--- src/rtl/matrix_uart_rx_parser_if.sv ---
// rtl/matrix_uart_rx_parser_if.sv - control, byte stream and result bundle of the matrix rx parser
interface matrix_uart_rx_parser_if #(
   parameter int DATA_W = 200
);
   logic              start;
   logic              hdrEn;
   logic [7:0]        mIn;
   logic [7:0]        nIn;
   logic [7:0]        rxData;
   logic              rxValid;
   logic [DATA_W-1:0] matrixData;
   logic [7:0]        mOut;
   logic [7:0]        nOut;
   logic              done;
   logic              busy;
   logic              error;
   logic [1:0]        errCode;

   modport master (
      output start, hdrEn, mIn, nIn, rxData, rxValid,
      input  matrixData, mOut, nOut, done, busy, error, errCode
   );

   modport slave (
      input  start, hdrEn, mIn, nIn, rxData, rxValid,
      output matrixData, mOut, nOut, done, busy, error, errCode
   );
endinterface

--- src/rtl/matrix_uart_rx_parser.sv ---
// rtl/matrix_uart_rx_parser.sv - ASCII decimal matrix parser fed by the UART byte receiver
// Parses an optional m,n header then m*n row-major elements into a packed byte bus.
module matrix_uart_rx_parser #(
   parameter int MAX_DIM = 5,
   parameter int DATA_W  = 200
) (
   input logic                    clk,
   input logic                    uartRxRstN,
   matrix_uart_rx_parser_if.slave bus
);
   typedef enum logic [2:0] {IDLE, HDR_M, HDR_N, ELEM, ERR} state_t;

   localparam int         NUM_ELEM  = MAX_DIM * MAX_DIM;
   localparam logic [7:0] MAX_DIM_B = 8'(MAX_DIM);

   state_t            state_q, state_d;
   logic [7:0]        acc_q, acc_d;
   logic              in_tok_q, in_tok_d;
   logic [4:0]        idx_q, idx_d;
   logic [7:0]        m_q, m_d;
   logic [7:0]        n_q, n_d;
   logic [DATA_W-1:0] data_q, data_d;
   logic              done_q, done_d;
   logic              err_q, err_d;
   logic [1:0]        code_q, code_d;

   logic              is_digit;
   logic              is_sep;
   logic              active;
   logic [11:0]       acc_next;
   logic [7:0]        elem_total;

   function automatic logic dim_ok(input logic [7:0] v);
      return (v != 8'd0) && (v <= MAX_DIM_B);
   endfunction

   assign is_digit   = (bus.rxData >= 8'h30) && (bus.rxData <= 8'h39);
   assign is_sep     = (bus.rxData == 8'h20) || (bus.rxData == 8'h0A) ||
                       (bus.rxData == 8'h0D) || (bus.rxData == 8'h09);
   assign active     = (state_q == HDR_M) || (state_q == HDR_N) || (state_q == ELEM);
   // Widened so an overflowing token is detected before it is truncated.
   assign acc_next   = ({4'd0, acc_q} * 12'd10) + {8'd0, bus.rxData[3:0]};
   assign elem_total = {4'd0, m_q[3:0]} * {4'd0, n_q[3:0]};

   always_comb begin
      state_d  = state_q;
      acc_d    = acc_q;
      in_tok_d = in_tok_q;
      idx_d    = idx_q;
      m_d      = m_q;
      n_d      = n_q;
      data_d   = data_q;
      done_d   = 1'b0;
      err_d    = err_q;
      code_d   = code_q;

      if (bus.start) begin
         data_d   = '0;
         err_d    = 1'b0;
         code_d   = 2'd0;
         acc_d    = 8'd0;
         in_tok_d = 1'b0;
         idx_d    = 5'd0;
         if (bus.hdrEn) begin
            m_d     = 8'd0;
            n_d     = 8'd0;
            state_d = HDR_M;
         end else begin
            m_d = bus.mIn;
            n_d = bus.nIn;
            if (dim_ok(bus.mIn) && dim_ok(bus.nIn)) begin
               state_d = ELEM;
            end else begin
               state_d = ERR;
               err_d   = 1'b1;
               code_d  = 2'd3;
            end
         end
      end else if (bus.rxValid && active) begin
         if (is_digit) begin
            if (acc_next > 12'd255) begin
               state_d = ERR;
               err_d   = 1'b1;
               code_d  = 2'd2;
            end else begin
               acc_d    = acc_next[7:0];
               in_tok_d = 1'b1;
            end
         end else if (is_sep) begin
            if (in_tok_q) begin
               acc_d    = 8'd0;
               in_tok_d = 1'b0;
               case (state_q)
                  HDR_M: begin
                     if (dim_ok(acc_q)) begin
                        m_d     = acc_q;
                        state_d = HDR_N;
                     end else begin
                        state_d = ERR;
                        err_d   = 1'b1;
                        code_d  = 2'd3;
                     end
                  end
                  HDR_N: begin
                     if (dim_ok(acc_q)) begin
                        n_d     = acc_q;
                        state_d = ELEM;
                     end else begin
                        state_d = ERR;
                        err_d   = 1'b1;
                        code_d  = 2'd3;
                     end
                  end
                  default: begin
                     for (int k = 0; k < NUM_ELEM; k++) begin
                        if (idx_q == 5'(k)) data_d[k*8 +: 8] = acc_q;
                     end
                     idx_d = idx_q + 5'd1;
                     if (({3'd0, idx_q} + 8'd1) == elem_total) begin
                        state_d = IDLE;
                        done_d  = 1'b1;
                     end
                  end
               endcase
            end
         end else begin
            state_d = ERR;
            err_d   = 1'b1;
            code_d  = 2'd1;
         end
      end
   end

   always_ff @(posedge clk or negedge uartRxRstN) begin
      if (!uartRxRstN) begin
         state_q  <= IDLE;
         acc_q    <= 8'd0;
         in_tok_q <= 1'b0;
         idx_q    <= 5'd0;
         m_q      <= 8'd0;
         n_q      <= 8'd0;
         data_q   <= '0;
         done_q   <= 1'b0;
         err_q    <= 1'b0;
         code_q   <= 2'd0;
      end else begin
         state_q  <= state_d;
         acc_q    <= acc_d;
         in_tok_q <= in_tok_d;
         idx_q    <= idx_d;
         m_q      <= m_d;
         n_q      <= n_d;
         data_q   <= data_d;
         done_q   <= done_d;
         err_q    <= err_d;
         code_q   <= code_d;
      end
   end

   assign bus.matrixData = data_q;
   assign bus.mOut       = m_q;
   assign bus.nOut       = n_q;
   assign bus.done       = done_q;
   assign bus.busy       = active;
   assign bus.error      = err_q;
   assign bus.errCode    = code_q;
endmodule

--- src/flat_wrapper.sv ---
// flat-port wrapper written by rule: the top's interface ports become plain ports
module matrix_uart_rx_parser_flat 
#(
   parameter int MAX_DIM = 5,
   parameter int DATA_W  = 200
)
  (clk, uartRxRstN, bus_start, bus_hdrEn, bus_mIn, bus_nIn, bus_rxData, bus_rxValid, bus_matrixData, bus_mOut, bus_nOut, bus_done, bus_busy, bus_error, bus_errCode);
  matrix_uart_rx_parser_if #(.DATA_W(DATA_W)) bus_i ();
  input logic clk;
  input logic uartRxRstN;
  input wire logic [$bits(bus_i.start)-1:0] bus_start;
  input wire logic [$bits(bus_i.hdrEn)-1:0] bus_hdrEn;
  input wire logic [$bits(bus_i.mIn)-1:0] bus_mIn;
  input wire logic [$bits(bus_i.nIn)-1:0] bus_nIn;
  input wire logic [$bits(bus_i.rxData)-1:0] bus_rxData;
  input wire logic [$bits(bus_i.rxValid)-1:0] bus_rxValid;
  output wire logic [$bits(bus_i.matrixData)-1:0] bus_matrixData;
  output wire logic [$bits(bus_i.mOut)-1:0] bus_mOut;
  output wire logic [$bits(bus_i.nOut)-1:0] bus_nOut;
  output wire logic [$bits(bus_i.done)-1:0] bus_done;
  output wire logic [$bits(bus_i.busy)-1:0] bus_busy;
  output wire logic [$bits(bus_i.error)-1:0] bus_error;
  output wire logic [$bits(bus_i.errCode)-1:0] bus_errCode;
  assign bus_i.start = bus_start;
  assign bus_i.hdrEn = bus_hdrEn;
  assign bus_i.mIn = bus_mIn;
  assign bus_i.nIn = bus_nIn;
  assign bus_i.rxData = bus_rxData;
  assign bus_i.rxValid = bus_rxValid;
  assign bus_matrixData = bus_i.matrixData;
  assign bus_mOut = bus_i.mOut;
  assign bus_nOut = bus_i.nOut;
  assign bus_done = bus_i.done;
  assign bus_busy = bus_i.busy;
  assign bus_error = bus_i.error;
  assign bus_errCode = bus_i.errCode;
  matrix_uart_rx_parser #(.MAX_DIM(MAX_DIM), .DATA_W(DATA_W)) u_core (.clk(clk), .uartRxRstN(uartRxRstN), .bus(bus_i));
endmodule
--- config.mk ---
export PLATFORM = asap7
export DESIGN_NAME = matrix_uart_rx_parser_flat
export DESIGN_NICKNAME = d
export VERILOG_FILES = /design/src/rtl/matrix_uart_rx_parser_if.sv /design/src/rtl/matrix_uart_rx_parser.sv /design/src/flat_wrapper.sv
export SDC_FILE = /design/constraint.sdc
export NUM_CORES = 1
export LEC_CHECK = 0
export BUFFER_PORTS_ARGS = -buffer_cell BUFx2_ASAP7_75t_R
export CORE_MARGIN = 1.5
export CORE_UTILIZATION = 52
export CORNER = BC
export CTS_CLUSTER_SIZE = 40
export DETAILED_ROUTE_END_ITERATION = 6
export PLACE_DENSITY = 0.79
export SLEW_MARGIN = 25
export SYNTH_ARGS = -nofsm -noshare
export SYNTH_HDL_FRONTEND = slang
export SYNTH_SLANG_ARGS = --single-unit
--- constraint.sdc ---
# times in ps, capacitances in fF
create_clock -name clk -period 420 [get_ports clk]
set_clock_uncertainty 5 [all_clocks]
set_input_delay 84 -clock clk [delete_from_list [all_inputs] [get_ports clk]]
set_output_delay 84 -clock clk [all_outputs]
set_load 1 [all_outputs]
# Yosys cells after proc, flatten, opt, wreduce, memory -nomap -nowiden
# Index checks and enable logic that the tools add are counted.
word_totals:
  ff_bits: 237
  inputBits: 29
  out_inout_bits: 221
op_classes:
  addsub: 3
  multipliers: 2
  order_cmp: 6
  eq_ne: 40
  n_mux: 102
  n_reduce_logical: 81
ops:
  columns: ["operator", "n"]
  rows:
  - ["$mux W200", 6]
  - ["$mux W8", 46]
  - ["$reduce_and A6 Y1", 27]
  - ["$reduce_bool A2 Y1", 31]
  - ["$eq A5 B5 Y1 const B", 9]
  - ["$eq A5 B4 Y1 const B", 8]
  - ["$mux W3", 11]
  - ["$mux W5", 6]
  - ["$eq A8 B4 Y1 const B", 3]
  - ["$le A8 B3 Y1 const B", 3]
  - ["$reduce_bool A8 Y1", 3]
  - ["$mux W1", 22]
  - ["$eq A5 B3 Y1 const B", 4]
  - ["$mux W2", 10]
  - ["$add A12 B4 Y12", 1]
  - ["$gt A12 B8 Y1 const B", 1]
  - ["$mul A8 B3 Y11 const B", 1]
  - ["$eq A5 B2 Y1 const B", 2]
  - ["$reduce_and A5 Y1", 2]
  - ["$eq A8 B6 Y1 const B", 1]
  - ["$eq A8 B8 Y1", 1]
  - ["$ge A8 B6 Y1 const B", 1]
  - ["$le A8 B6 Y1 const B", 1]
  - ["$mul A4 B4 Y8", 1]
  - ["19 further kinds", 33]

# Logic depth before layout (Yosys ltp)
# Gate-level depths: netlist of the first run.
logic_depth:
  depth_word: 9
  mapped_depth: 14

# Worst setup path after synthesis of the first run
# OpenSTA, ideal clock, no wires.
synth_path:
  path_type: "reg-to-reg"
  startpoint: "register u_core.n_q[2], in the netlist u_core.bus.nOut[2]"
  endpoint: "register u_core.state_q[1]"
  arrival_ps: 401.8
  required_time_ps: 400.3
  setup_slack_ps: -1.5
  path_stages_with_launch: 15
  n_path_buf: 1
  synth_period_minus_slack_ps: 421.5
  path_cell_list: "DFFASRHQNx1 -> BUFx6f -> OR2x2 -> XNOR2x2 -> XNOR2x2 -> FAx1 -> FAx1 -> XNOR2x2 -> XNOR2x2 -> AOI211x1 -> INVx1 -> OR5x1 -> OA31x2 -> NOR3x1 -> OA21x2"
synth_between:
  elab_chain_len: 4
synth_lines:
  columns: ["element", "line", "text"]
  rows:
  - ["start, declared", "matrix_uart_rx_parser.sv:21", "logic [7:0] n_q, n_d;"]
  - ["start signal, assigned", "matrix_uart_rx_parser.sv:152", "n_q <= n_d;"]
  - ["$mul A4 B4 Y8", "matrix_uart_rx_parser.sv:43", "assign elem_total = {4'd0, m_q[3:0]} * {4'd0, n_q[3:0]};"]
  - ["$eq A8 B8 Y1", "matrix_uart_rx_parser.sv:119", "if (({3'd0, idx_q} + 8'd1) == elem_total) begin"]
  - ["$ne A6 B5 Y1 (no line)", null, null]
  - ["$reduce_and A4 Y1 (no line)", null, null]
  - ["end signal, assigned", "matrix_uart_rx_parser.sv:147", "state_q <= state_d;"]
  - ["end, declared", "matrix_uart_rx_parser.sv:16", "state_t state_q, state_d;"]
# Every way passes these cells.
# A chain may end at the register's enable or synchronous reset.

# Worst setup path after layout of the first run
layout_path:
  startpoint: "register u_core.m_q[1], in the netlist u_core.bus.mOut[1]"
  endpoint: "register u_core.state_q[1]"
layout_between:
  elab_chain_len: 4
layout_lines:
  columns: ["element", "line", "text"]
  rows:
  - ["start, declared", "matrix_uart_rx_parser.sv:20", "logic [7:0] m_q, m_d;"]
  - ["start signal, assigned", "matrix_uart_rx_parser.sv:151", "m_q <= m_d;"]
  - ["$mul A4 B4 Y8", "matrix_uart_rx_parser.sv:43", null]
  - ["$eq A8 B8 Y1", "matrix_uart_rx_parser.sv:119", null]
  - ["$ne A6 B5 Y1 (no line)", null, null]
  - ["$reduce_and A4 Y1 (no line)", null, null]
# Every way passes these cells.

==> results of run 1 <==
-- final cells by class --
cell class              instances  area, sq um
clock inverters                 1       0.1021
inverters                     253        11.08
tie cells                     237        10.37
multi-input cells             738        72.35
flip-flops and latches        237        89.84
well taps                     136        3.966
clock buffers                  48        7.698
repair buffers                284        21.61
fillers                      1816        125.0
-- final timing paths --
path	startpoint	end	cells after the start
setup / recovery	u_core.bus.mOut[1]	u_core.state_q[1]	13
max in group asynchronous	uartRxRstN	u_core.bus.matrixData[147]	2
setup reg to reg	u_core.bus.mOut[1]	u_core.state_q[1]	13
hold reg to reg	u_core.bus.errCode[0]	u_core.bus.errCode[0]	1
min in group clk	bus_mIn[4]	u_core.bus.mOut[4]	2
hold / removal	uartRxRstN	u_core.bus.matrixData[110]	1
-- routing by layer --
layer / up-vias / global-route usage [%] / share of wire [%]
M6: 0 / 0 / 0
M5: 0 / 1.925 / 3.0
M4: 191 / 3.065 / 13
M1: 4967 / - / -
M3: 1140 / 23.88 / 50
M2: 7503 / 26.13 / 34
M7: - / 0 / 0
-- placed cells by master (no fill, tap or decap), types with 3 or more instances in the layout --
cell type,n
BUFx2,257
NAND2x1,62
AND3x1,199
OR2x2,6
NOR2x1,36
BUFx3,29
XNOR2x2,23
BUFx4,3
OA211x2,6
XNOR2x1,3
AO32x1,17
DFFASRHQNx1,237
TIEHIx1,237
AO31x2,3
FAx1,5
BUFx8,32
AO21x1,227
BUFx6f,6
XOR2x2,10
OR5x1,4
AND2x2,15
AND4x1,7
OA21x2,34
AOI21x1,25
INVx1,252
OR3x1,14
OR4x1,8
BUFx12,3
AOI211x1,4
NOR3x1,3
OAI21x1,7
-- cell families after synthesis --
kind of cell    Yosys count
compound gates          339
xor+xnor                 36
fa+ha+maj                 7
buf+inv                 349
flops                   237
other cells               1
simple gates            356
-- through the flow --
| step | instances | setup slack (ps) | util (%) |
|---|---|---|---|
| 6_report | 1934 | 21.63 | 63.44 |
| 5_1_grt | 1934 | 10.88 | 63.44 |
| 4_1_cts | 1932 | 4.945 | 63.39 |
| 3_5_place_dp | 1883 | 10.44 | 61.11 |
| 3_3_place_gp | 1883 | 13.43 | 61.11 |
| 2_1_floorplan | 1561 | 2.250 | - |
-- sequential cells by signal, summed over array words and instances (netlist names) --
| register | count |
|---|---|
| u_core.bus.done | 1 |
| u_core.acc_q | 8 |
| u_core.idx_q | 5 |
| u_core.bus.nOut | 8 |
| u_core.bus.errCode | 2 |
| u_core.in_tok_q | 1 |
| u_core.bus.mOut | 8 |
| u_core.bus.error | 1 |
| u_core.bus.matrixData | 200 |
| u_core.state_q | 3 |
-- power groups by stage --
stage | combinational, mW | sequential [mW] | clock (mW)
final | 0.593 | 0.750 | 0.773
after global routing | 0.623 | 0.754 | 0.805
after CTS | 0.595 | 0.751 | 0.774
after detailed placement | 0.592 | 0.763 | 0
after global placement | 0.587 | 0.762 | 0
after floorplan | 0.426 | 0.756 | 0
-- worst max-delay path: stages (launching register included) --
cell and delay (ps):
DFFASRHQNx1 43, OR2x2 19, XNOR2x2 21, XNOR2x2 26
FAx1 51, FAx1 51, XNOR2x2 26, XNOR2x2 25
AOI211x1 10, INVx1 6, OR5x1 36, OA31x2 23
NOR3x1 18, OA21x2 20
-- repair_timing --
item,CTS,global route
setup buffers,0,2
hold endpoints to repair,0,0
endpoints found under the setup margin,0,1
gates resized for setup,0,0
==> results.txt, run 1 <==
CTS buffer count: 28
compound-cell area share of the yosys netlist: 18.52%
clock latency on the worst-skew pair: 75 ps
CTS Sinks: 237
CTS tree: built
Seq/Total Area, Yosys: 49.71%
final wirelength: 4.467 mm
clock power share: 36.5%
max_slew headroom: 53.29%
pins over their slew limit: 0
M4 wire length: 583 um
Die ar.: 468.4 sq um
vias in the first global route: 12,416
post-synth top area share: 49.71%
synth cell count leaders: 252 x INVx1, 237 x DFFASRHQNx1, 228 x AO21x1, 199 x AND3x1, 78 x BUFx2
n_diodes: 0
# DRC: 0
num rows: 68
Mapped Avg Cell Area: 0.1364 sq um
M3 wire length: 2.248 mm
largest family of logic cells by synthesized area: compound AO/OA/AOI/OAI gates
post-synthesis xor/xnor area fraction: 3.219%
most frequent cell after synthesis: INVx1
first-pass GRT wire length: 6.769 mm
Pre-antenna DRT Iters: 4
Design Area, Final: 217.0 sq um
# setup viols final: 0
CP Launch Type: flop
H-tree levels: 1
fin crit period: 398.4 ps
register share of total power: 35.4%
Vias: 13,801
Max-Cap Viols: 0
post-synthesis simple-gate area fraction: 17.57%
top-level I/O count: 250
Pwr Total: 2.116 mW
Critical Path RT: 474 ps
post-DP HPWL: 3.239 mm
CP max FO: 3
P_leak: 105.7 nW
period utilisation layout: 94.85%
Final Hold Viols: 0
Final #Nets: 1,813
switching power of the nets: 0.6680 mW
hold crit path type: in -> async
CP endpoint kind: flop
area post-placement: 209.0 sq um
synthesized-area fraction occupied by adder cells: 0.7099%
height of the chip: 21.64 um
Hold Buf Count CTS: 0
Worst Max-Slew Pin Slew: 149.5 ps
Synth async-reset ratio: 100.0%
Initial Utilization: 52.84%
Syn. warnings: 1
Setup TNS Final: 0 ps
Gate power share: 28.0%
routed vias/inst: 7.136
synthesized cell area: 180.7 sq um
Synth cell types: 41
dominant synthesized flop cell: DFFASRHQNx1
clock buffer depth: 3
I/O Buffers: 249
global-route usage over all layers: 11.27%
status: complete, no violations
synth top area cells: DFFASRHQNx1 50%, AO21x1 11%, AND3x1 9.6%, INVx1 6.1%, BUFx2 3.1%
VDD IR max: 2878 uV
r2r setup slk: 22 ps
Root Driver: BUFx4
Die Span X: 21.64 um
#FFs+latches synth: 237
switch share: 31.57%
Worst Path Arrival: 452 ps
Min Hold Slack: 17.56 ps
fmax: 2510 MHz
wire per inst: 2.310 um
antenna-violating nets left: 0
P_int: 1.448 mW
Clk pin slew, worst setup/hold paths: 12 ps
grt ovf: 0
gpl congestion: 0.5878
post-route M2 wirelength: 1.500 mm
PwrDens: 9751 mW/mm^2
core box area: 342.0 sq um
area leader, netlist: DFFASRHQNx1
share of layout cells above drive strength 1: 24.58%
RSZ-0062 raised after global routing: no
largest net degree at the start of global routing: 80
DR iter-0 viols: 331
P&R area growth vs syn: 20.07%
Crit Path Class: reg -> reg
synthesized instance count: 1,325
Note: power is estimated with default switching activity, not from simulation.
==> inputs of run 2 (changes only) <==
--- a/config.mk
+++ b/config.mk
@@ -5,13 +5,14 @@
 export SDC_FILE = /design/constraint.sdc
 export NUM_CORES = 1
 export LEC_CHECK = 0
-export BUFFER_PORTS_ARGS = -buffer_cell BUFx2_ASAP7_75t_R
+export BUFFER_PORTS_ARGS = -buffer_cell BUFx3_ASAP7_75t_R
+export CAP_MARGIN = 25
 export CORE_MARGIN = 1.5
 export CORE_UTILIZATION = 52
 export CORNER = BC
 export CTS_CLUSTER_SIZE = 40
 export DETAILED_ROUTE_END_ITERATION = 6
-export PLACE_DENSITY = 0.79
+export PLACE_DENSITY_LB_ADDON = 0.1
 export SLEW_MARGIN = 25
 export SYNTH_ARGS = -nofsm -noshare
 export SYNTH_HDL_FRONTEND = slang
==> run 2 against run 1 <==
Compared with the run above:
- global-route usage is essentially flat
- die area stayed put
- total power rose by 0.37%
- clock power shrank 3.8%
- wire length up 0.11%
- combinational power grew 6.2%
- sequential power about the same
- register-to-register slack improved by 2 ps
- via count shrank 0.26%
==> results.txt, run 2 (synthesis results as in run 1) <==
most frequent cells in the layout: 278 x BUFx3, 252 x INVx1, 237 x DFFASRHQNx1, 237 x TIEHIx1, 227 x AO21x1
clock buffer depth: 3 (unchanged)
P_leak: 111.5 nW (+5.5%)
pre-CTS setup slack: 9.478 ps (-0.9642 ps)
switching power of the nets: 0.6736 mW (+0.83%)
Critical Path RT: 476 ps (+2 ps)
Non-Filler Instances: 1,933 (-0.052%)
Worst Path Arrival: 452 ps (about the same)
register share of total power: 35.3% (about the same)
grt ovf: 0 (unchanged)
final setup margin: 23.75 ps (+2.115 ps)
top-level I/O count: 250 (unchanged)
largest net degree at the start of global routing: 76 (-5.0%)
VDD IR max: 2726 uV (-5.3%)
CTS buffer count: 27 (-3.6%)
H-tree levels: 1 (unchanged)
period utilisation layout: 94.35% (-0.50 points)
CP endpoint kind: flop
critical path, cell by cell: OR2x2 -> XNOR2x2 -> XNOR2x2 -> FAx1 -> FAx1 -> XNOR2x2 -> XNOR2x2 -> AOI211x1 -> INVx1 -> OR5x1 -> OA31x2 -> NOR3x1 -> OA21x2
global-route usage over all layers: 11.28% (about the same)
Vias: 13,765 (-0.26%)
clock latency on the worst-skew pair: 76 ps (about the same)
gpl congestion: 0.5758 (-2.0%)
most common cell after layout, fill and taps aside: BUFx3
height of the chip: 21.64 um (unchanged)
final wirelength: 4.472 mm (+0.11%)
switch share: 31.72% (+0.15 points)
CP Launch Type: flop
status: complete, no violations
Largest register FFs: 200 (unchanged)
Pwr Total: 2.124 mW (+0.37%)
n_diodes: 0 (unchanged)
Initial Utilization: 52.84% (unchanged)
Worst Max-Slew Pin Slew: 125.7 ps (-23.80 ps)
P_int: 1.450 mW (+0.15%)
share of layout cells above drive strength 1: 24.54% (-0.042 points)
routed vias/inst: 7.121 (-0.21%)
Clk pin slew, worst setup/hold paths: 13 ps (about the same)
RSZ-0062 raised after global routing: no
final core occ: 64.34% (+0.89 points)
fmax: 2524 MHz (+0.53%)
CTS tree: built
post-DP HPWL: 3.206 mm (-1.0%)
Setup TNS Final: 0 ps (unchanged)
DR iter-0 viols: 294 (-11%)
first-pass GRT wire length: 6.772 mm (about the same)
PwrDens: 9651 mW/mm^2 (-1.0%)
pins over their slew limit: 0 (unchanged)
max_slew headroom: 60.73% (+7.4 points)
Pre-antenna DRT Iters: 4 (unchanged)
vias in the first global route: 12,062 (-2.9%)
core box area: 342.0 sq um (unchanged)
dpl cells: 1,882 (-0.053%)
max incr delay on CP: 51 ps (about the same)
# DRC: 0 (unchanged)
hold crit path type: in -> async
Root Driver: BUFx4
Design Area, Final: 220.1 sq um (+1.4%)
Die Span X: 21.64 um (unchanged)
Final Hold Viols: 0 (unchanged)
clock power share: 35.1% (-1.4 points)
Final #Nets: 1,811 (-0.11%)
num rows: 68 (unchanged)
Gate power share: 29.7% (+1.7 points)
# setup viols final: 0 (unchanged)
wire per inst: 2.314 um (+0.16%)
P&R area growth vs syn: 21.76%
area post-placement: 212.4 sq um (+1.6%)
Die ar.: 468.4 sq um (unchanged)
I/O Buffers: 249 (unchanged)
cell mode on critical path: XNOR2x2
Max-Cap Viols: 0 (unchanged)
Crit Path Class: reg -> reg
fin crit period: 396.2 ps (-2.115 ps)
antenna-violating nets left: 0 (unchanged)
CTS Sinks: 237 (unchanged)
Min Hold Slack: 11.97 ps (-5.595 ps)
CP max FO: 3 (unchanged)
filler instances: 1,911 (+5.2%)
CP max stage cell: FAx1
run 2: cell types whose count changed in the layout (fill, tap and decap cells not counted):
cell,delta
INVx6,+1
BUFx12,+1
BUFx6f,-2
BUFx2,-247
BUFx8,-2
BUFx24,-1
BUFx3,+249
run 2: routing by layer:
metal | GRT usage, % | routed length (um) | vias to the layer above
M6 | 0 | 0 | 0
M5 | 1.882 | 151 | 0
M7 | 0 | 0 | -
M1 | - | - | 4967
M3 | 23.80 | 2276 | 981
M2 | 26.67 | 1548 | 7624
M4 | 2.706 | 496 | 193
run 2: timing repair:
action	4_1_cts	5_1_grt
setup buffers	0	2
hold buffers	0	0
endpoints found under the hold margin	0	0
endpoints found under the setup margin	0	2
resized for setup	0	0
run 2: path summary, 6_finish.rpt:
| path | from | depth (start not counted) | slack (ps) | to |
|---|---|---|---|---|
| worst min-delay path | uartRxRstN | 1 | 12 | u_core.bus.mOut[5] |
| min in group clk | bus_nIn[6] | 2 | 17 | u_core.bus.nOut[6] |
| max in group asynchronous | uartRxRstN | 2 | 295 | u_core.bus.matrixData[74] |
| worst max-delay path | u_core.bus.nOut[2] | 13 | 24 | u_core.state_q[1] |
| worst min register to register | u_core.bus.error | 1 | 35 | u_core.bus.error |
| worst max register to register | u_core.bus.nOut[2] | 13 | 24 | u_core.state_q[1] |
run 2: layout make-up:
type                       count  area, sq um  share of cell area (%)
clock buffer                  47        7.217                   3.280
inverter                     253        11.08                   5.035
tie                          237        10.37                   4.711
sequential                   237        89.84                   40.83
timing repair buffer         283        25.02                   11.37
tap                          136        3.966                   1.802
multi-input combinational    738        72.35                   32.88
clock inverter                 2       0.2187                 0.09938
run 2: critical path: cells and delay by family, from the launching register on:
| kind | cells | cell delay (ps) |
|---|---|---|
| DFF | 1 | 42 |
| adders and majority gates | 2 | 101 |
| and+or+nand+nor | 3 | 74 |
| AOI/OAI and AO/OA | 3 | 54 |
| xor gates and xnor gates | 4 | 98 |
| buffers and inverters | 1 | 7 |
run 2: power groups by stage:
stage          Sequential (mW)  Combinational, mW  Clock (mW)
2_1_floorplan            0.756              0.426           0
3_3_place_gp             0.762              0.627           0
3_5_place_dp             0.763              0.631           0
4_1_cts                  0.750              0.633       0.747
5_1_grt                  0.754              0.662       0.774
6_report                 0.749              0.630       0.744
==> inputs of run 3 (changes only) <==
--- a/config.mk
+++ b/config.mk
@@ -12,7 +12,7 @@
 export CORNER = BC
 export CTS_CLUSTER_SIZE = 40
 export DETAILED_ROUTE_END_ITERATION = 6
-export PLACE_DENSITY_LB_ADDON = 0.1
+export PLACE_DENSITY_LB_ADDON = 0.25
 export SLEW_MARGIN = 25
 export SYNTH_ARGS = -nofsm -noshare
 export SYNTH_HDL_FRONTEND = slang
==> run 3 against run 2 <==
Compared with the run above:
- combinational power hardly changed
- setup slack worse by 5.8 ps
- global-route usage hardly changed
- via count is 0.98% higher
- clock-buffer cell count is 1 higher
- flip-flop and latch count stayed put
- non-clock buffer count is 2 higher
- first-iteration DRC count is 8.8% higher
- critical endpoint unchanged
==> results.txt, run 3 (synthesis results as in run 1) <==
status: complete, no violations
n_diodes: 0 (unchanged)
clock power share: 36.0% (+0.9 points)
CP max FO: 4 (+1)
post-route M2 wirelength: 1.506 mm (-2.7%)
Clk pin slew, worst setup/hold paths: 13 ps (about the same)
wire per inst: 2.323 um (+0.42%)
Final #Nets: 1,814 (+0.17%)
first-pass GRT wire length: 6.814 mm (+0.62%)
Die ar.: 468.4 sq um (unchanged)
height of the chip: 21.64 um (unchanged)
Pre-antenna DRT Iters: 4 (unchanged)
I/O Buffers: 249 (unchanged)
PwrDens: 9773 mW/mm^2 (+1.3%)
Vias: 13,900 (+0.98%)
VDD IR max: 2659 uV (-2.4%)
CP endpoint kind: flop
gpl congestion: 0.5878 (+2.1%)
max_slew headroom: 57.96% (-2.8 points)
antenna-violating nets left: 0 (unchanged)
H-tree levels: 1 (unchanged)
fmax: 2487 MHz (-1.5%)
final wirelength: 4.500 mm (+0.63%)
pins over their slew limit: 0 (unchanged)
register share of total power: 34.7% (-0.6 points)
grt ovf: 0 (unchanged)
M3 wire length: 2.268 mm (-0.35%)
fin crit period: 402.1 ps (+5.834 ps)
top sig layer: M5
vias in the first global route: 12,453 (+3.2%)
switch share: 31.47% (-0.24 points)
Max-Cap Viols: 0 (unchanged)
core box area: 342.0 sq um (unchanged)
M4 wire length: 593 um (+20%)
Critical Path RT: 475 ps (about the same)
CTS Sinks: 237 (unchanged)
P_leak: 112.3 nW (+0.71%)
clock buffer depth: 3 (unchanged)
RSZ-0062 raised after global routing: no
Crit Path Class: reg -> reg
top-level I/O count: 250 (unchanged)
P_int: 1.480 mW (+2.0%)
# DRC: 0 (unchanged)
most common cell after layout, fill and taps aside: BUFx3
CP Launch Type: flop
Gate power share: 29.3% (-0.4 points)
P&R area growth vs syn: 22.27%
share of layout cells above drive strength 1: 24.71% (+0.17 points)
num rows: 68 (unchanged)
clock latency on the worst-skew pair: 75 ps (about the same)
DR iter-0 viols: 320 (+8.8%)
post-DP HPWL: 3.246 mm (+1.2%)
filler instances: 1,871 (-2.1%)
Worst Max-Slew Pin Slew: 134.5 ps (+8.857 ps)
largest net degree at the start of global routing: 87 (+14%)
Setup TNS Final: 0 ps (unchanged)
global-route usage over all layers: 11.33% (+0.047 points)
Die Span X: 21.64 um (unchanged)
CTS tree: built
most frequent cells in the layout: 278 x BUFx3, 252 x INVx1, 237 x DFFASRHQNx1, 237 x TIEHIx1, 227 x AO21x1
switching power of the nets: 0.6797 mW (+0.91%)
Pwr Total: 2.160 mW (+1.7%)
routed vias/inst: 7.176 (+0.77%)
Worst Path Arrival: 457 ps (+5 ps)
period utilisation layout: 95.73% (+1.4 points)
# setup viols final: 0 (unchanged)
Root Driver: BUFx4
Final Hold Viols: 0 (unchanged)
post-cts sizing count: 0 (unchanged)
CTS buffer count: 28 (+3.7%)
hold crit path type: in -> async
Initial Utilization: 52.84% (unchanged)
Largest register FFs: 200 (unchanged)
==> run 3: cell types whose count changed in the layout (fill, tap and decap cells not counted) <==
cell,change
BUFx12,-1
BUFx16f,+1
BUFx2,-3
BUFx6f,+1
BUFx8,+5
INVx3,+1
INVx4,+1
INVx6,-1
==> run 3: timing repair <==
| action | 4_1_cts | 5_1_grt |
|---|---|---|
| hold buffers | 0 | 0 |
| setup buffers | 0 | 1 |
| endpoints found under the setup margin | 0 | 1 |
==> run 3: layout make-up <==
type	instances	area (sq um)	area share, %
inverters	253	11.08	5.014
clock inverters	3	0.2624	0.1188
tie cells	237	10.37	4.691
well taps	136	3.966	1.795
repair buffers	285	25.49	11.53
clock buffers	48	7.640	3.457
multi-input cells	738	72.35	32.74
flip-flops and latches	237	89.84	40.65
==> run 3: stage by stage <==
stage | instances | setup slack, ps | util [%] | instance area [sq um] | hold WS (ps)
5_1_grt | 1937 | 6.269 | 64.61 | 221.0 | 5.311
3_5_place_dp | 1884 | 9.395 | 62.18 | 212.7 | 34.55
6_report | 1937 | 17.92 | 64.61 | 221.0 | 8.771
2_1_floorplan | 1561 | 2.250 | - | 191.1 | 33.05
4_1_cts | 1935 | 4.659 | 64.49 | 220.6 | 13.54
3_3_place_gp | 1884 | 13.48 | 62.18 | 212.7 | 34.37
==> run 3: power groups by stage <==
stage	logic, mW	registers, mW	clock network (mW)
2_1_floorplan	0.426	0.756	0
3_3_place_gp	0.626	0.762	0
3_5_place_dp	0.632	0.764	0
4_1_cts	0.634	0.751	0.779
5_1_grt	0.663	0.754	0.807
6_report	0.632	0.750	0.777
==> run 3: worst paths after layout <==
kind                                       start                    endpoint  slack, ps  cells after the start
min in group clk                      bus_nIn[7]          u_core.bus.nOut[7]         18                      2
min reg2reg                u_core.bus.errCode[0]       u_core.bus.errCode[0]         35                      1
max                           u_core.bus.nOut[2]           u_core.state_q[1]         18                     13
min                                   uartRxRstN  u_core.bus.matrixData[153]          9                      1
max reg2reg                   u_core.bus.nOut[2]           u_core.state_q[1]         18                     13
max in group asynchronous             uartRxRstN          u_core.bus.mOut[1]        302                      3
==> run 3: critical path, stage by stage (launching register included) <==
cell	delay, ps
DFFASRHQNx1	43
OR2x2	20
XNOR2x2	21
XNOR2x2	26
FAx1	55
FAx1	50
XNOR2x2	26
XNOR2x2	25
AOI211x1	11
INVx1	6
OR5x1	36
OA31x2	24
NOR3x1	18
OA21x2	20
==> run 3: per-layer routing <==
| metal | track usage (%) | up-vias |
|---|---|---|
| M1 | - | 4972 |
| M2 | 26.16 | 7646 |
| M3 | 24.10 | 1111 |
| M4 | 3.065 | 171 |
| M5 | 1.925 | 0 |
| M6 | 0 | 0 |
| M7 | 0 | - |
